### config.mk
export PLATFORM = asap7
export DESIGN_NAME = mod_counter
export DESIGN_NICKNAME = d
export VERILOG_FILES = /design/src/rtl/cnt_pkg.sv /design/src/rtl/incdec_comb.sv /design/src/rtl/mod_counter.sv
export SDC_FILE = /design/constraint.sdc
export NUM_CORES = 1
export LEC_CHECK = 0
export BUFFER_PORTS_ARGS = -buffer_cell BUFx2_ASAP7_75t_R
export CAP_MARGIN = 20
export CORE_ASPECT_RATIO = 1.1
export CORE_MARGIN = 1.2
export CORE_UTILIZATION = 25
export CORNER = TC
export DETAILED_ROUTE_END_ITERATION = 10
export GPL_ROUTABILITY_DRIVEN = 0
export SYNTH_ARGS = -nofsm -noshare
export SYNTH_HDL_FRONTEND = slang
export SYNTH_HIERARCHICAL = 1
export SYNTH_MINIMUM_KEEP_SIZE = 0
export SYNTH_SLANG_ARGS = --single-unit
### constraint.sdc
# times in ps, capacitances in fF
create_clock -name clk -period 409 [get_ports clk]
set_clock_uncertainty 15 [all_clocks]
set_input_delay 61.35 -clock clk [delete_from_list [all_inputs] [get_ports clk]]
set_output_delay 61.35 -clock clk [all_outputs]
set_load 2 [all_outputs]
### src/rtl/cnt_pkg.sv
`default_nettype none
// ============================================================================
//  Module      : cnt_pkg
//  Description : Shared types and constants for the modulo counter slice.
//                - cnt_mode_t : overflow policy (CNT_WRAP or CNT_SAT)
//                - CNT_MIN_WIDTH / CNT_MAX_WIDTH : legal counter widths
//                - cnt_span() : 2**width as a 64-bit value, so that the
//                  full-range modulus is representable even at width 32
//  Revision    : 1.0  initial release
// ============================================================================
package cnt_pkg;

  typedef enum logic [0:0] {
    CNT_WRAP = 1'b0,
    CNT_SAT  = 1'b1
  } cnt_mode_t;

  localparam int CNT_MIN_WIDTH = 2;
  localparam int CNT_MAX_WIDTH = 32;

  // 2**width computed in 64 bits; a 32-bit int would overflow at width 32.
  function automatic longint unsigned cnt_span(input int width);
    return 64'(1) << width;
  endfunction

endpackage : cnt_pkg
`default_nettype wire

### src/rtl/incdec_comb.sv
`default_nettype none
// ============================================================================
//  Module      : incdec_comb
//  Description : Combinational increment/decrement step for the counter.
//                Produces cnt+1 (inc only), cnt-1 (dec only) or cnt
//                (neither, or both). The extra top bit of the arithmetic is
//                exposed only as carry/borrow flags for boundary detection.
//  Ports       : cnt    in  [WIDTH-1:0] current count
//                inc    in  1           increment request
//                dec    in  1           decrement request
//                nxt    out [WIDTH-1:0] stepped value (WIDTH bits)
//                carry  out 1           increment overflowed WIDTH bits
//                borrow out 1           decrement underflowed below zero
//  Revision    : 1.0  initial release
// ============================================================================
module incdec_comb #(
  parameter int WIDTH = 8
) (
  input  logic [WIDTH-1:0] cnt,
  input  logic             inc,
  input  logic             dec,
  output logic [WIDTH-1:0] nxt,
  output logic             carry,
  output logic             borrow
);

  logic [WIDTH:0] w_sum;
  logic [WIDTH:0] w_diff;

  assign w_sum  = {1'b0, cnt} + (WIDTH+1)'(1);
  assign w_diff = {1'b0, cnt} - (WIDTH+1)'(1);

  always_comb begin
    nxt    = cnt;
    carry  = 1'b0;
    borrow = 1'b0;
    if (inc && !dec) begin
      nxt   = w_sum[WIDTH-1:0];
      carry = w_sum[WIDTH];
    end else if (dec && !inc) begin
      nxt    = w_diff[WIDTH-1:0];
      borrow = w_diff[WIDTH];
    end
  end

endmodule : incdec_comb
`default_nettype wire

### src/rtl/mod_counter.sv
`default_nettype none
// ============================================================================
//  Module      : mod_counter
//  Description : Up/down modulo-MOD counter with clear, clamped load and a
//                selectable overflow policy (wrap or saturate). tc is a
//                registered one-cycle pulse flagging a wrap or a blocked
//                saturating request on the previous edge.
//  Ports       : clk     in  1           clock, rising edge
//                rst_n   in  1           asynchronous active-low reset
//                clr     in  1           synchronous clear (highest priority)
//                ld      in  1           synchronous load of ld_val
//                ld_val  in  [WIDTH-1:0] load value (clamped to MOD-1)
//                inc     in  1           increment request
//                dec     in  1           decrement request
//                cnt     out [WIDTH-1:0] registered count
//                tc      out 1           registered terminal-count pulse
//                at_max  out 1           cnt == MOD-1 (from register only)
//                at_zero out 1           cnt == 0     (from register only)
//  Revision    : 1.0  initial release
// ============================================================================
module mod_counter
  import cnt_pkg::*;
#(
  parameter int              WIDTH = 8,
  parameter longint unsigned MOD   = cnt_span(WIDTH),
  parameter cnt_mode_t       MODE  = CNT_WRAP
) (
  input  logic             clk,
  input  logic             rst_n,
  input  logic             clr,
  input  logic             ld,
  input  logic [WIDTH-1:0] ld_val,
  input  logic             inc,
  input  logic             dec,
  output logic [WIDTH-1:0] cnt,
  output logic             tc,
  output logic             at_max,
  output logic             at_zero
);

  // --------------------------------------------------------------------------
  // Parameter legality
  // --------------------------------------------------------------------------
  if (WIDTH < CNT_MIN_WIDTH || WIDTH > CNT_MAX_WIDTH) begin : g_bad_width
    $error("mod_counter: WIDTH=%0d outside %0d..%0d", WIDTH, CNT_MIN_WIDTH, CNT_MAX_WIDTH);
  end

  if (MOD < 2 || MOD > cnt_span(WIDTH)) begin : g_bad_mod
    $error("mod_counter: MOD=%0d outside 2..2**WIDTH", MOD);
  end

  localparam logic [WIDTH-1:0] MAX_VAL = WIDTH'(MOD - 1);
  localparam bit               SAT     = (MODE == CNT_SAT);

  // --------------------------------------------------------------------------
  // Step arithmetic
  // --------------------------------------------------------------------------
  logic [WIDTH-1:0] w_nxt;
  logic             w_carry;
  logic             w_borrow;

  incdec_comb #(
    .WIDTH (WIDTH)
  ) u_incdec (
    .cnt    (cnt),
    .inc    (inc),
    .dec    (dec),
    .nxt    (w_nxt),
    .carry  (w_carry),
    .borrow (w_borrow)
  );

  logic w_up_req;
  logic w_dn_req;
  logic w_up_hit;
  logic w_dn_hit;

  assign w_up_req = inc & ~dec;
  assign w_dn_req = dec & ~inc;

  // For a full-range modulus the top boundary coincides with the carry out
  // of the adder; for smaller moduli it is the MOD-1 compare.
  assign w_up_hit = w_up_req & (at_max | w_carry);
  // cnt is never >= MOD, so a borrow happens exactly when stepping down from 0.
  assign w_dn_hit = w_dn_req & w_borrow;

  // Load values at or above the modulus are clamped to the top count. The
  // compare is done in 64 bits so MOD = 2**32 needs no special case.
  logic [WIDTH-1:0] w_ld_clamped;

  always_comb begin
    w_ld_clamped = ld_val;
    if (64'(ld_val) >= MOD) begin
      w_ld_clamped = MAX_VAL;
    end
  end

  // --------------------------------------------------------------------------
  // Next-state selection: clr > ld > single step > hold
  // --------------------------------------------------------------------------
  logic [WIDTH-1:0] w_cnt_d;
  logic             w_tc_d;

  always_comb begin
    w_cnt_d = cnt;
    w_tc_d  = 1'b0;
    if (clr) begin
      w_cnt_d = '0;
    end else if (ld) begin
      w_cnt_d = w_ld_clamped;
    end else if (w_up_hit) begin
      w_tc_d  = 1'b1;
      w_cnt_d = SAT ? MAX_VAL : '0;
    end else if (w_dn_hit) begin
      w_tc_d  = 1'b1;
      w_cnt_d = SAT ? '0 : MAX_VAL;
    end else begin
      // Covers in-range steps as well as hold (nxt == cnt when inc == dec).
      w_cnt_d = w_nxt;
    end
  end

  // --------------------------------------------------------------------------
  // State registers
  // --------------------------------------------------------------------------
  always_ff @(posedge clk or negedge rst_n) begin
    if (!rst_n) begin
      cnt <= '0;
      tc  <= 1'b0;
    end else begin
      cnt <= w_cnt_d;
      tc  <= w_tc_d;
    end
  end

  assign at_max  = (cnt == MAX_VAL);
  assign at_zero = (cnt == '0);

endmodule : mod_counter
`default_nettype wire
==> impl.org, run 1 <==
** Synthesis
- Synthesis instantiated 24 different standard cells from the library.
- Of all cell types, the one taking the most synthesized area is DFFASRHQNx1.
- Synthesis inferred 9 register bits.
- Area share of the largest cell type after synthesis :: 28.4%
- Summing the sequential cell areas from Yosys gives 28.4% of the chip area.
- Average footprint of a synthesized cell :: 0.122 sq um
- Post-Synthesis Cells :: 98
- Syn Std Cell Area :: 12.0 sq um
- Warnings from Yosys :: 33
- Main area contributors after synthesis :: DFFASRHQNx1, OA211x2, XNOR2x2

** Power
- In this run the power density over the cells is 4450 nW/um^2.
- In this run the static leakage power is 11.6 nW.
- VDD sags by at most 889 uV.

** Setup path
- The critical path is of the flip-flop to flip-flop type.
- Counting buffers and inverters, the worst setup path is 8 cells deep.
- Critical Path Sink :: cnt[5]$_DFF_PN0_
- Gate family responsible for the most delay along the worst path :: simple AND/OR/NAND/NOR gates
- The number of buffers and inverters on the critical path is 2.
- For the worst setup path, the data required time is 427 ps.
- STA classifies the critical path endpoint as a flip-flop.
- The largest single stage delay on the critical path is 69 ps.
- The worst register-to-register path has a depth of 8.
- RR Startpoint :: cnt[0]$_DFF_PN0_
- In this run the worst path has a maximum fanout of 8.
- STA puts the critical path data arrival time at 368 ps.
- Ordered list of cells on the worst path :: INVx1 > AND2x4 > AND4x2 > AND4x2 > INVx1 > OA31x2 > OA211x2 > OA21x2
- The most critical setup path has its startpoint at cnt[0]$_DFF_PN0_.
- STA classifies the critical path startpoint as a flip-flop.
- For this design, the slowest cell found on the critical path is DFFASRHQNx1.
- Crit Reg-Reg Endpoint :: cnt[5]$_DFF_PN0_
- R2R Setup Slk :: 58 ps

** Die
- Io pins :: 25
- For this configuration, the core starts out at a cell density of 26.2%.
- Chip height :: 9.67 microns
- DIE AREA :: 87.0 sq um
- The die is 9.01 microns wide.
- Placeable core region :: 45.9 sq um
- Core Rows :: 26

** Timing
- Endpoints failing hold :: 0
- Unrepaired setup endpoints after global routing :: false
- Peak clock frequency supported by timing :: 2.85 GHz
- Max transition margin :: 78.8%
- After layout, the worst path uses 85.8% of the clock period.
- Shortest clock period the worst path allows after layout :: 351 ps
- Setup violations remaining at the end of the flow were counted as 0.
- For the pin with the worst max-slew slack, the measured transition is 67.9 ps.
- Count of final max-slew check failures :: 0
- Final setup TNS :: 0 ps

** Final layout
- The library cells used most frequently in the layout, excluding fill and tap cells, are BUFx2, INVx1, OA211x2.
- Summing all multi-input logic gate instances after layout gives 7.48 sq um.
- Most common cell after layout, fill and taps aside :: BUFx2
- Final Instance Area :: 15.8 sq um
- FILL cells :: 248
- Layout Nets :: 148
- Cells with a size suffix above 1 make up 53.4% of the layout.
- Sequential cell area :: 3.41 sq um
- Compared with the post-synthesis result, the final layout area differs by 31.4%.
- Final antenna diode count :: 0

** Placed design
- During placement, the flow inserted port buffers numbering 24.
- Once placement finished, the instance area stood at 15.5 sq um.
- The HPWL after detailed placement is 226 microns.

** Detailed routing
- The first detailed-routing pass ran for 2 iterations.
- Avg Vias per Cell :: 5.19
- Routed via count :: 961
- M3 wire len :: 132 microns
- The count of nets left with antenna violations once routing finished came out at 0.
- Summed over all layers, the routed wires come to 262 microns.
- After detailed routing, the wire length on M2 is 98 microns.
- Average detailed-routed wire length per instance :: 1.42 microns
- DRT iter0 DRCs :: 30
- Remaining DRCs :: 0
- Wire length on M4 :: 17 microns

** Clock network
- TritonCTS built the clock tree.
- Clock sink total :: 9
- Number of hold-repair buffers added at the cts stage :: 0
- CTS built an H-tree with a depth of 1.
- Deepest clock path buffer count :: 2
- Clock slew at reported path FFs :: 18 ps
- Postcts setup bufs :: 0
- Root cell of the clock tree :: BUFx2
- Clock tree synthesis inserted a total of 3 buffers.
- Post-cts sizing count :: 0
- At the later pin of the worst-skew pair, clock insertion delay measures 38 ps.

** Global route
- M3 GRT Util :: 8.41%
- Aggregate global routing overflow :: 0
- The number of global-route vias before repair is 954.
- Global routing used 1.26% of the available M4 tracks.
- After global routing, the most crowded layer is M3.
- Pin count of the biggest net entering global routing :: 12
- Across every metal layer, demand over resource in global routing totals 3.78%.
- M2 Usage GRT :: 6.89%
- First-pass GRT wire length :: 416 microns

** Min path
- The min-delay analysis places its worst path in the category input pin to async pin.

** Run status
- The flow ran to the end, and the final reports show no timing, DRC or antenna violations.

** Job
- Total of max-cap violations :: 0
Yosys cell counts:
cell         instances
AND4x2               3
NOR2x2               1
TIEHIx1              1
OA211x2             10
INVx1               21
OR4x2                2
OR3x1                2
OR4x1                4
DFFASRHQNx1          9
OA21x2               9
AO32x1               2
OA31x2               1
XNOR2x2              6
AND2x2               9
AND5x1               2
XOR2x1               2
XOR2x2               1
NOR2x1               3
BUFx6f               1
NAND2x1              2
AND2x4               1
AND4x1               2
AO21x1               2
AND3x1               2
worst register-to-register path, stage by stage, from the launching register on:
cell and delay, ps:
DFFASRHQNx1 69, INVx1 43, AND2x4 31, AND4x2 40, AND4x2 38, INVx1 11, OA31x2 32, OA211x2 42
OA21x2 24
per-layer routing:
metal  vias up  part of all wire [%]
M4          17                   6.5
M3          36                    50
M1         399                     -
M7           -                     0
M6           0                     0
M2         509                    37
M5           0                   5.0
per-stage QoR:
stage,cells,power (mW),hold slack [ps],worst slack [ps],util (%)
floorplan,106,0.0447,25.2,75.3,-
global placement,181,0.0522,47.4,65.6,33.7
detailed placement,181,0.0524,48.0,62.5,33.7
CTS,185,0.0707,3.54,59.3,34.4
global route,185,0.0734,1.16,51.1,34.4
finish,185,0.0702,2.76,58.2,34.4
state kept, by name (all words and copies together), names as in the netlist:
signal and cells:
tc 1, cnt 8
cell type report:
type / count / area share (%)
tie: 9 / 2.50
sequential: 9 / 21.6
inverter: 21 / 5.83
multi-input combinational: 66 / 47.5
timing repair buffer: 24 / 11.1
clock buffer: 4 / 1.85
tap: 52 / 9.62
worst min-delay path by stage:
stage / start / to / slack (ps)
final: rst_n / cnt[0]$_DFF_PN0_ / 3
after detailed placement: rst_n / cnt[0]$_DFF_PN0_ / 48
after floorplan: rst_n / cnt[0]$_DFF_PN0_ / 25
after global placement: rst_n / cnt[0]$_DFF_PN0_ / 47
after CTS: rst_n / cnt[0]$_DFF_PN0_ / 4
after global routing: rst_n / cnt[1]$_DFF_PN0_ / 1
logic make-up after synthesis:
family / count (synthesis) / share of synthesized area, %
and+or+nand+nor: 33 / 27.5
AOI/OAI and AO/OA: 24 / 22.6
buffers and inverters: 22 / 8.87
xor gates and xnor gates: 9 / 12.3
DFF: 9 / 28.4
other: 1 / 0.365
power breakdown:
group | switching, mW | leakage [nW] | internal, mW
clock | 0.00862 | 0.273 | 0.00987
combinational | 0.0143 | 9.91 | 0.0164
sequential | 0.00164 | 1.39 | 0.0194
No activity file was read; power rests on OpenSTA's default activity.
==> run 2, diff against run 1 <==
--- a/config.mk
+++ b/config.mk
@@ -13,8 +13,7 @@
 export CORNER = TC
 export DETAILED_ROUTE_END_ITERATION = 10
 export GPL_ROUTABILITY_DRIVEN = 0
+export SKIP_CTS_REPAIR_TIMING = 1
 export SYNTH_ARGS = -nofsm -noshare
 export SYNTH_HDL_FRONTEND = slang
-export SYNTH_HIERARCHICAL = 1
-export SYNTH_MINIMUM_KEEP_SIZE = 0
 export SYNTH_SLANG_ARGS = --single-unit
==> run 2 against run 1 <==
Global-route usage grew 0.47 points. Final cell count shrank 4.9%. Total power grew 16%. Core utilization grew 0.29 points. Critical endpoint is now at_zero. First-iteration DRC count shrank 40%.
==> impl.org, run 2 <==
** Clock network
- Clock sink total :: 9 (unchanged)
- CTS H-tree lvls :: 1 (unchanged)
- TritonCTS clock tree :: done
- The number of buffers on the longest clock path is 2 (unchanged).
- The clock buffer count from CTS came to 3 (unchanged).
- Root cell of the clock tree :: BUFx2
- Clock slew at reported path FFs :: 19 ps (about the same)
- Clock latency on the worst-skew pair :: 39 ps (about the same)

** Job
- Total of max-cap violations :: 0 (unchanged)

** Die
- The die outline area was 84.8 sq um (-2.5%).
- Placeable core region :: 43.4 sq um (-5.4%)
- The number of rows created at floorplan is 25 (-3.8%).
- Chip height :: 9.54 microns (-1.3%)
- Starting density of the core :: 26.7% (+0.56 points)
- The width of the chip came to 8.89 microns (-1.3%).
- Io pins :: 25 (unchanged)

** Timing
- The post-route minimum period came to 322 ps (-28.7 ps).
- Period Utilization, post-route :: 78.7% (-7.0 points)
- The count of final hold-check violations was 0 (unchanged).
- Worst Max-Slew Pin Slew :: 90.5 ps (+22.5 ps)
- Count of final max-slew check failures :: 0 (unchanged)
- The normalized max-slew margin was 71.7% (-7.0 points).
- Setup violation total in the final timing report :: 0 (unchanged)
- Setup repair after global routing left no endpoint under its margin.
- Hold slack final :: 2.58 ps (-0.182 ps)
- Peak clock frequency supported by timing :: 3.11 GHz (+8.9%)
- Final setup TNS :: 0 ps (unchanged)

** Synthesis
- Main area contributors after synthesis :: DFFASRHQNx1, AND2x2, AO22x1
- Count of unique library cells instantiated by Yosys :: 28 (+17%)
- Average footprint of a synthesized cell :: 0.123 sq um (+0.71%)
- INVx1 is the most common cell in the netlist.
- Most numerous cell types in the synthesized netlist :: INVx1, DFFASRHQNx1, AND2x2
- The post-synthesis cell count was 94 (-4.1%).
- The sequential cell area fraction in the yosys report is 29.4% (+1.0 points).
- The biggest area contributor in the post-synthesis netlist is DFFASRHQNx1.
- Area share of the largest cell type after synthesis :: 29.4% (+1.0 points)
- Most frequently used flop master after synthesis :: DFFASRHQNx1
- Warnings from Yosys :: 1 (-97%)
- Number of storage elements in the synthesis netlist :: 9 (unchanged)
- The async set-or-reset flop fraction in the synthesized netlist is 100% (unchanged).
- The total standard cell area after synthesis is 11.6 sq um (-3.4%).

** Detailed routing
- The total via count in the routed design was 939 (-2.3%).
- The total detailed-routing wirelength is 274 microns (+4.6%).
- The number of violations reported at the end of detailed-routing iteration 0 was 18 (-40%).
- The final antenna-violating net count was 0 (unchanged).
- The mean routed wirelength per cell was 1.56 microns (+9.9%).
- The average vias per placed instance came to 5.34 (+2.7%).
- The number of iterations in the first detailed-routing pass was 2 (unchanged).
- The number of design rule violations left after detail routing was 0 (unchanged).

** Final layout
- Final antenna diode count :: 0 (unchanged)
- Number of flip-flops in the largest register :: 8 (unchanged)
- Top reg by flops :: cnt
- Synthesis-to-finish area growth :: 29.7%
- Layout Nets :: 141 (-4.7%)
- The library cell used most frequently in the layout, excluding fill and tap cells, is BUFx2.
- In the layout the commonest cells are BUFx2, INVx1, DFFASRHQNx1, TIEHIx1, AND2x2.
- The utilization after layout is 34.7% (+0.29 points).
- The fraction of final layout cells sized beyond drive strength 1 is 42.9% (-11 points).
- The largest registers in the layout are cnt x8, tc x1.

** Setup path
- RR Startpoint :: cnt[0]$_DFFE_PN0P_
- The worst setup path is captured at an output port.
- The setup slack of the most critical reg-to-reg path was 110 ps (+52 ps).
- Worst r2r path cells :: 5 (-3)
- Critical-path maximum fanout :: 9 (+1)
- The endpoint identified for the worst register-to-register timing path is cnt[5]$_DFFE_PN0P_.
- The slowest stage of the critical path is the DFFASRHQNx1 cell.
- Data required time at the worst endpoint :: 333 ps (-94 ps)
- The arrival time of the worst setup path came to 246 ps (-123 ps).
- The peak per-stage delay on the critical path was 87 ps (+18 ps).
- The critical path in this run is classified as flip-flop to output port.
- STA classifies the critical path startpoint as a flip-flop.
- Tracing the worst setup path back leads to its startpoint at cnt[0]$_DFFE_PN0P_.
- Ordered list of cells on the worst path :: AND4x1 > AND5x1 > BUFx2

** Power
- The power per standard cell area was 5400 nW/um^2 (+21%).
- The leakage power came to 9.78 nW (-15%).
- Largest vdd supply drop :: 804 uV (-9.5%)

** Placed design
- The sum of net half-perimeters after detailed placement came to 220 microns (-2.7%).
- Quantity of I/O buffers inserted on ports :: 24 (unchanged)

** Min path
- Min-Delay Path Class :: input pin to async pin

** Global route
- Number of global-route vias before repair :: 932 (-2.3%)
- Pin count of the biggest net entering global routing :: 11 (-1)
- First-pass GRT wire length :: 447 microns (+7.5%)
- The overall fraction of global-route tracks in use is 4.26% (+0.47 points).
- The total global routing overflow came to 0 (unchanged).

** Run status
- Status :: completed
## run 2: changes by cell type in the layout (fill, tap and decap cells not counted), moves of 4 or more
cell / change
AO22x1: +5
INVx1: -6
NAND2x1: +4
OA211x2: -7
OA21x2: -4
OAI21x1: +4
## run 2: cell type report
cell class / count / area, sq um
fillers: 231 / 28.3
multi-input cells: 65 / 7.07
flip-flops and latches: 9 / 3.41
repair buffers: 24 / 1.75
well taps: 50 / 1.46
inverters: 15 / 0.656
tie cells: 9 / 0.394
clock buffers: 4 / 0.292
## run 2: worst max-delay path: cells and delay by family, from the launching register on
kind	cells	cell delay, ps
simple gates	2	94
flops	1	87
buf+inv	1	25
## run 2: power breakdown
| part | switching [mW] | internal, mW |
|---|---|---|
| Clock | 0.00927 | 0.00988 |
| Sequential | 0.00468 | 0.0212 |
| Combinational | 0.0178 | 0.0184 |
| Total | 0.0318 | 0.0494 |
## run 2: routing by layer
metal  vias up  GRT usage [%]  routed length, microns
M7           -              0                       0
M6           0              0                       0
M5           0           1.94                      13
M4          13           1.71                      26
M3          53           8.13                     127
M2         492           9.02                     105
M1         381              -                       -
## run 2: through the flow
step | instance area, sq um | std cells | setup slack [ps] | power [mW]
2_1_floorplan | 11.9 | 102 | 128 | 0.0545
3_3_place_gp | 14.7 | 172 | 114 | 0.0624
3_5_place_dp | 14.7 | 172 | 112 | 0.0626
4_1_cts | 15.0 | 176 | 86.6 | 0.0819
5_1_grt | 15.0 | 176 | 78.1 | 0.0855
6_report | 15.0 | 176 | 87.0 | 0.0812
## run 2: cell families after synthesis
group / count (synthesis) / synth area share [%]
AO/OA/AOI/OAI: 31 / 31.6
AND/OR/NAND/NOR: 30 / 23.9
buffers and inverters: 19 / 9.18
flip-flops: 9 / 29.4
XOR/XNOR: 4 / 5.53
other: 1 / 0.377
## run 2: worst max path at each step
stage	to	slack [ps]	cells after the start
after floorplan	cnt[5]$_DFFE_PN0P_	128	6
after global placement	cnt[5]$_DFFE_PN0P_	114	5
after detailed placement	cnt[5]$_DFFE_PN0P_	112	5
after CTS	at_zero	87	3
after global routing	at_zero	78	3
final	at_zero	87	3
==> run 3, diff against run 2 <==
--- a/config.mk
+++ b/config.mk
@@ -5,6 +5,7 @@
 export SDC_FILE = /design/constraint.sdc
 export NUM_CORES = 1
 export LEC_CHECK = 0
+export ABC_AREA = 1
 export BUFFER_PORTS_ARGS = -buffer_cell BUFx2_ASAP7_75t_R
 export CAP_MARGIN = 20
 export CORE_ASPECT_RATIO = 1.1
==> constraint.sdc (replaced) <==
# times in ps, capacitances in fF
create_clock -name clk -period 330 [get_ports clk]
set_clock_uncertainty 15 [all_clocks]
set_input_delay 49.5 -clock clk [delete_from_list [all_inputs] [get_ports clk]]
set_output_delay 49.5 -clock clk [all_outputs]
set_load 2 [all_outputs]
==> run 3 against run 2 <==
First-iteration DRC count grew 83%. Total power increased by 46%. Synthesized area increased by 36%. Non-clock buffer count increased by 7. Largest cell class unchanged.
==> impl.org, run 3 <==
** Die
- The die outline area was 107 sq um (+26%).
- The initial standard-cell utilization of the core came to 25.9% (-0.85 points).
- The total I/O pin count came to 25 (unchanged).
- Core Rows :: 30 (+20%)
- The die boundary height came to 10.7 microns (+12%).
- Width of the chip :: 9.96 microns (+12%)
- The core area is 60.8 sq um (+40%).

** Synthesis
- The unique cell type count in the Yosys netlist is 25 (-11%).
- The post-synthesis cell count was 133 (+41%).
- Post-synthesis simple-gate area fraction :: 35.7% (+12 points)
- Number of storage elements in the synthesis netlist :: 9 (unchanged)
- Syn Std Cell Area :: 15.7 sq um (+36%)
- Fraction of the mapped netlist area in adder cells :: 0% (unchanged)
- The synthesized design spends more area on one cell type than any other, namely DFFASRHQNx1.
- The sequential cell area fraction in the yosys report came to 21.7% (-7.7 points).
- The area fraction of the dominant cell type after synthesis was 21.7% (-7.7 points).
- Xor-xnor portion of the synthesized cell area :: 0% (-5.5 points)
- Most frequently used flop master after synthesis :: DFFASRHQNx1
- Warnings from Yosys :: 1 (unchanged)
- Average footprint of a synthesized cell :: 0.118 sq um (-4.1%)
- Ranked by total cell area, the synthesized netlist is headed by DFFASRHQNx1, OAI21x1, NAND2x1.
- Sorting the synthesized cells by how often they occur yields OAI21x1, NAND2x1, INVx1, NOR2x1, AOI21x1.
- Largest family of logic cells by synthesized area :: simple AND/OR/NAND/NOR gates
- By instance count, the leading cell after synthesis is OAI21x1.
- The fraction of the mapped netlist area in compound gates was 30.3% (-1.3 points).
- Share of synthesized flip-flops with an asynchronous set or reset :: 100% (unchanged)

** Detailed routing
- Remaining DRCs :: 0 (unchanged)
- The average vias per placed instance was 5.16 (-3.3%).
- The total via count in the routed design came to 1182 (+26%).
- The number of iterations in the first detailed-routing pass is 2 (unchanged).
- Count of antenna-violating nets left after detailed routing :: 0 (unchanged)
- Wirelength, routed :: 327 microns (+19%)
- The mean routed wirelength per cell was 1.43 microns (-8.3%).
- DRT iter0 DRCs :: 33 (+15)

** Setup path
- Critical Path AT :: 255 ps (+10 ps)
- The critical path is of the flip-flop to output port type.
- The peak per-stage delay on the critical path came to 87 ps (about the same).
- The required time of the critical path came to 266 ps (-67 ps).
- Type of origin of the critical path :: flip-flop
- Ordered list of cells on the worst path :: NOR2x2 > NAND2x1 > NOR2x1 > AND2x2 > BUFx2
- The number of buffers and inverters on the critical path was 1 (unchanged).
- The worst setup path is captured at an output port.
- Among cell families on the critical path, the largest total delay comes from simple AND/OR/NAND/NOR gates.
- Critical-path maximum fanout :: 6 (-3)
- Critical path's slowest cell :: DFFASRHQNx1

** Global route
- The wire length of the first global-routing pass is 524 microns (+17%).
- The number of global-route vias before repair came to 1070 (+15%).
- Aggregate global routing overflow :: 0 (unchanged)
- Total track usage :: 3.94% (-0.31 points)
- Pin count of the biggest net entering global routing :: 11 (unchanged)

** Power
- The part of the total power dissipated in the clock network came to 20.5% (-3.1 points).
- Largest vdd supply drop :: 1130 uV (+41%)
- Psw :: 0.0553 mW (+74%)
- Proportion of total power due to net switching :: 46.6% (+7.5 points)
- The power share of the combinational group was 52.4% (+7.8 points).
- Sequential cell fraction of total power :: 27.1% (-4.7 points)
- The internal cell power was 0.0633 mW (+28%).
- The power per standard cell area was 6050 nW/um^2 (+12%).
- P_leak :: 13.1 nW (+34%)

** Clock network
- Clock slew at reported path FFs :: 20 ps (about the same)
- Root cell of the clock tree :: BUFx2
- The maximum level of the CTS H-tree came to 1 (unchanged).
- Clock latency on the worst-skew pair :: 39 ps (about the same)
- Clock sink total :: 9 (unchanged)
- The number of buffers on the longest clock path was 2 (unchanged).
- The clock buffer count from CTS was 3 (unchanged).
- TritonCTS built the clock tree.

** Placed design
- Quantity of I/O buffers inserted on ports :: 24 (unchanged)
- The sum of net half-perimeters after detailed placement was 268 microns (+22%).

** Final layout
- The register with the most flip-flops in the final layout is cnt.
- Leaving out fill and tap cells, the most frequent cell in the layout is BUFx2.
- Sequential cell area :: 3.41 sq um (unchanged)
- Synthesis-to-finish area growth :: 24.7%
- Fraction of layout instances using a drive strength above 1 :: 36.1% (-6.8 points)
- Biggest registers after layout :: cnt x8, tc x1
- The utilization after layout was 32.3% (-2.4 points).
- Final antenna diode count :: 0 (unchanged)
- Area of the multi-input gates :: 10.4 sq um (+47%)
- The net count of the finished layout was 184 (+30%).
- The library cells used most frequently in the layout, excluding fill and tap cells, are BUFx2, OAI21x1, NAND2x1.
- The number of fillers in the final layout came to 319 (+38%).
- Number of flip-flops in the largest register :: 8 (unchanged)

** Timing
- Final setup TNS :: 0 ps (unchanged)
- The final critical path takes up 97.0% of the cycle.
- Unrepaired setup endpoints after global routing :: false
- The setup violation total in the final timing report is 0 (unchanged).
- Shortest clock period the worst path allows after layout :: 320 ps
- Max transition margin :: 72.4% (+0.69 points)
- Derived from the worst setup path, the maximum achievable clock frequency is 3.13 GHz.
- The number of pins exceeding their max-slew limit in the final report was 0 (unchanged).
- The count of final hold-check violations came to 0 (unchanged).
- The transition time at the pin with the least slew margin was 88.2 ps (-2.22 ps).

** Min path
- Min-Delay Path Class :: input pin to async pin

** Job
- Total of max-cap violations :: 0 (unchanged)

** Run status
- Status :: completed
run 3: cell types whose count changed after synthesis, sizes merged, moves of 3 or more:
cell	before	now
OAI21	4	22
NAND2	6	22
AOI21	0	12
NOR2	4	16
INV	15	20
AO22	5	1
AO32	3	0
BUF	4	7
NAND3	0	3
OA211	3	0
OAI22	3	0
OR2	3	0
XNOR2	3	0
run 3: stage by stage:
step / hold WS (ps) / total power [mW] / instance area (sq um) / std cells / setup WS (ps)
after floorplan: 13.3 / 0.0846 / 16.1 / 141 / 83.3
after global placement: 38.0 / 0.0929 / 18.9 / 221 / 50.5
after detailed placement: 38.1 / 0.0931 / 18.9 / 221 / 49.8
after CTS: -10.3 / 0.117 / 19.2 / 225 / 3.34
after global routing: 6.31 / 0.125 / 19.6 / 229 / 1.28
final: 5.51 / 0.119 / 19.6 / 229 / 10.0
run 3: kinds of logic (layout without fill, tap and decap cells):
| group | count (synthesis) | after routing |
|---|---|---|
| AND/OR/NAND/NOR | 54 | 54 |
| buffers and inverters | 27 | 55 |
| flip-flops | 9 | 9 |
| AO/OA/AOI/OAI | 42 | 42 |
| other | 1 | 9 |
run 3: area by class of cell:
type                       instances  share of cell area, %
inverter                          20                   5.05
sequential                         9                   17.4
tap                               60                   8.92
tie                                9                   2.01
multi-input combinational         96                   52.9
clock buffer                       4                   1.49
timing repair buffer              31                   12.3
run 3: worst paths after layout:
check | from | end | slack, ps | cells past startpoint
worst min-delay path | rst_n | tc$_DFF_PN0_ | 6 | 2
worst max register to register | cnt[3]$_DFFE_PN0P_ | cnt[5]$_DFFE_PN0P_ | 67 | 7
worst max-delay path | cnt[0]$_DFFE_PN0P_ | at_max | 10 | 5
max in group asynchronous | rst_n | cnt[5]$_DFFE_PN0P_ | 277 | 2
worst min register to register | cnt[7]$_DFFE_PN0P_ | cnt[7]$_DFFE_PN0P_ | 70 | 3
min in group clk | ld_val[7] | cnt[7]$_DFFE_PN0P_ | 16 | 3
run 3: per-layer routing:
metal,track usage [%],vias to the layer above,wire length (microns)
M5,1.08,0,8
M6,0,0,0
M7,0,-,0
M2,9.42,638,145
M1,-,484,-
M4,1.45,12,24
M3,7.21,48,149
run 3: power by group through the flow:
stage                     Combinational [mW]  Clock [mW]  Sequential, mW
after detailed placement              0.0597           0          0.0335
after CTS                             0.0598      0.0246          0.0329
after global placement                0.0595           0          0.0334
after global routing                  0.0660      0.0264          0.0324
after floorplan                       0.0553           0          0.0293
final                                 0.0622      0.0243          0.0321
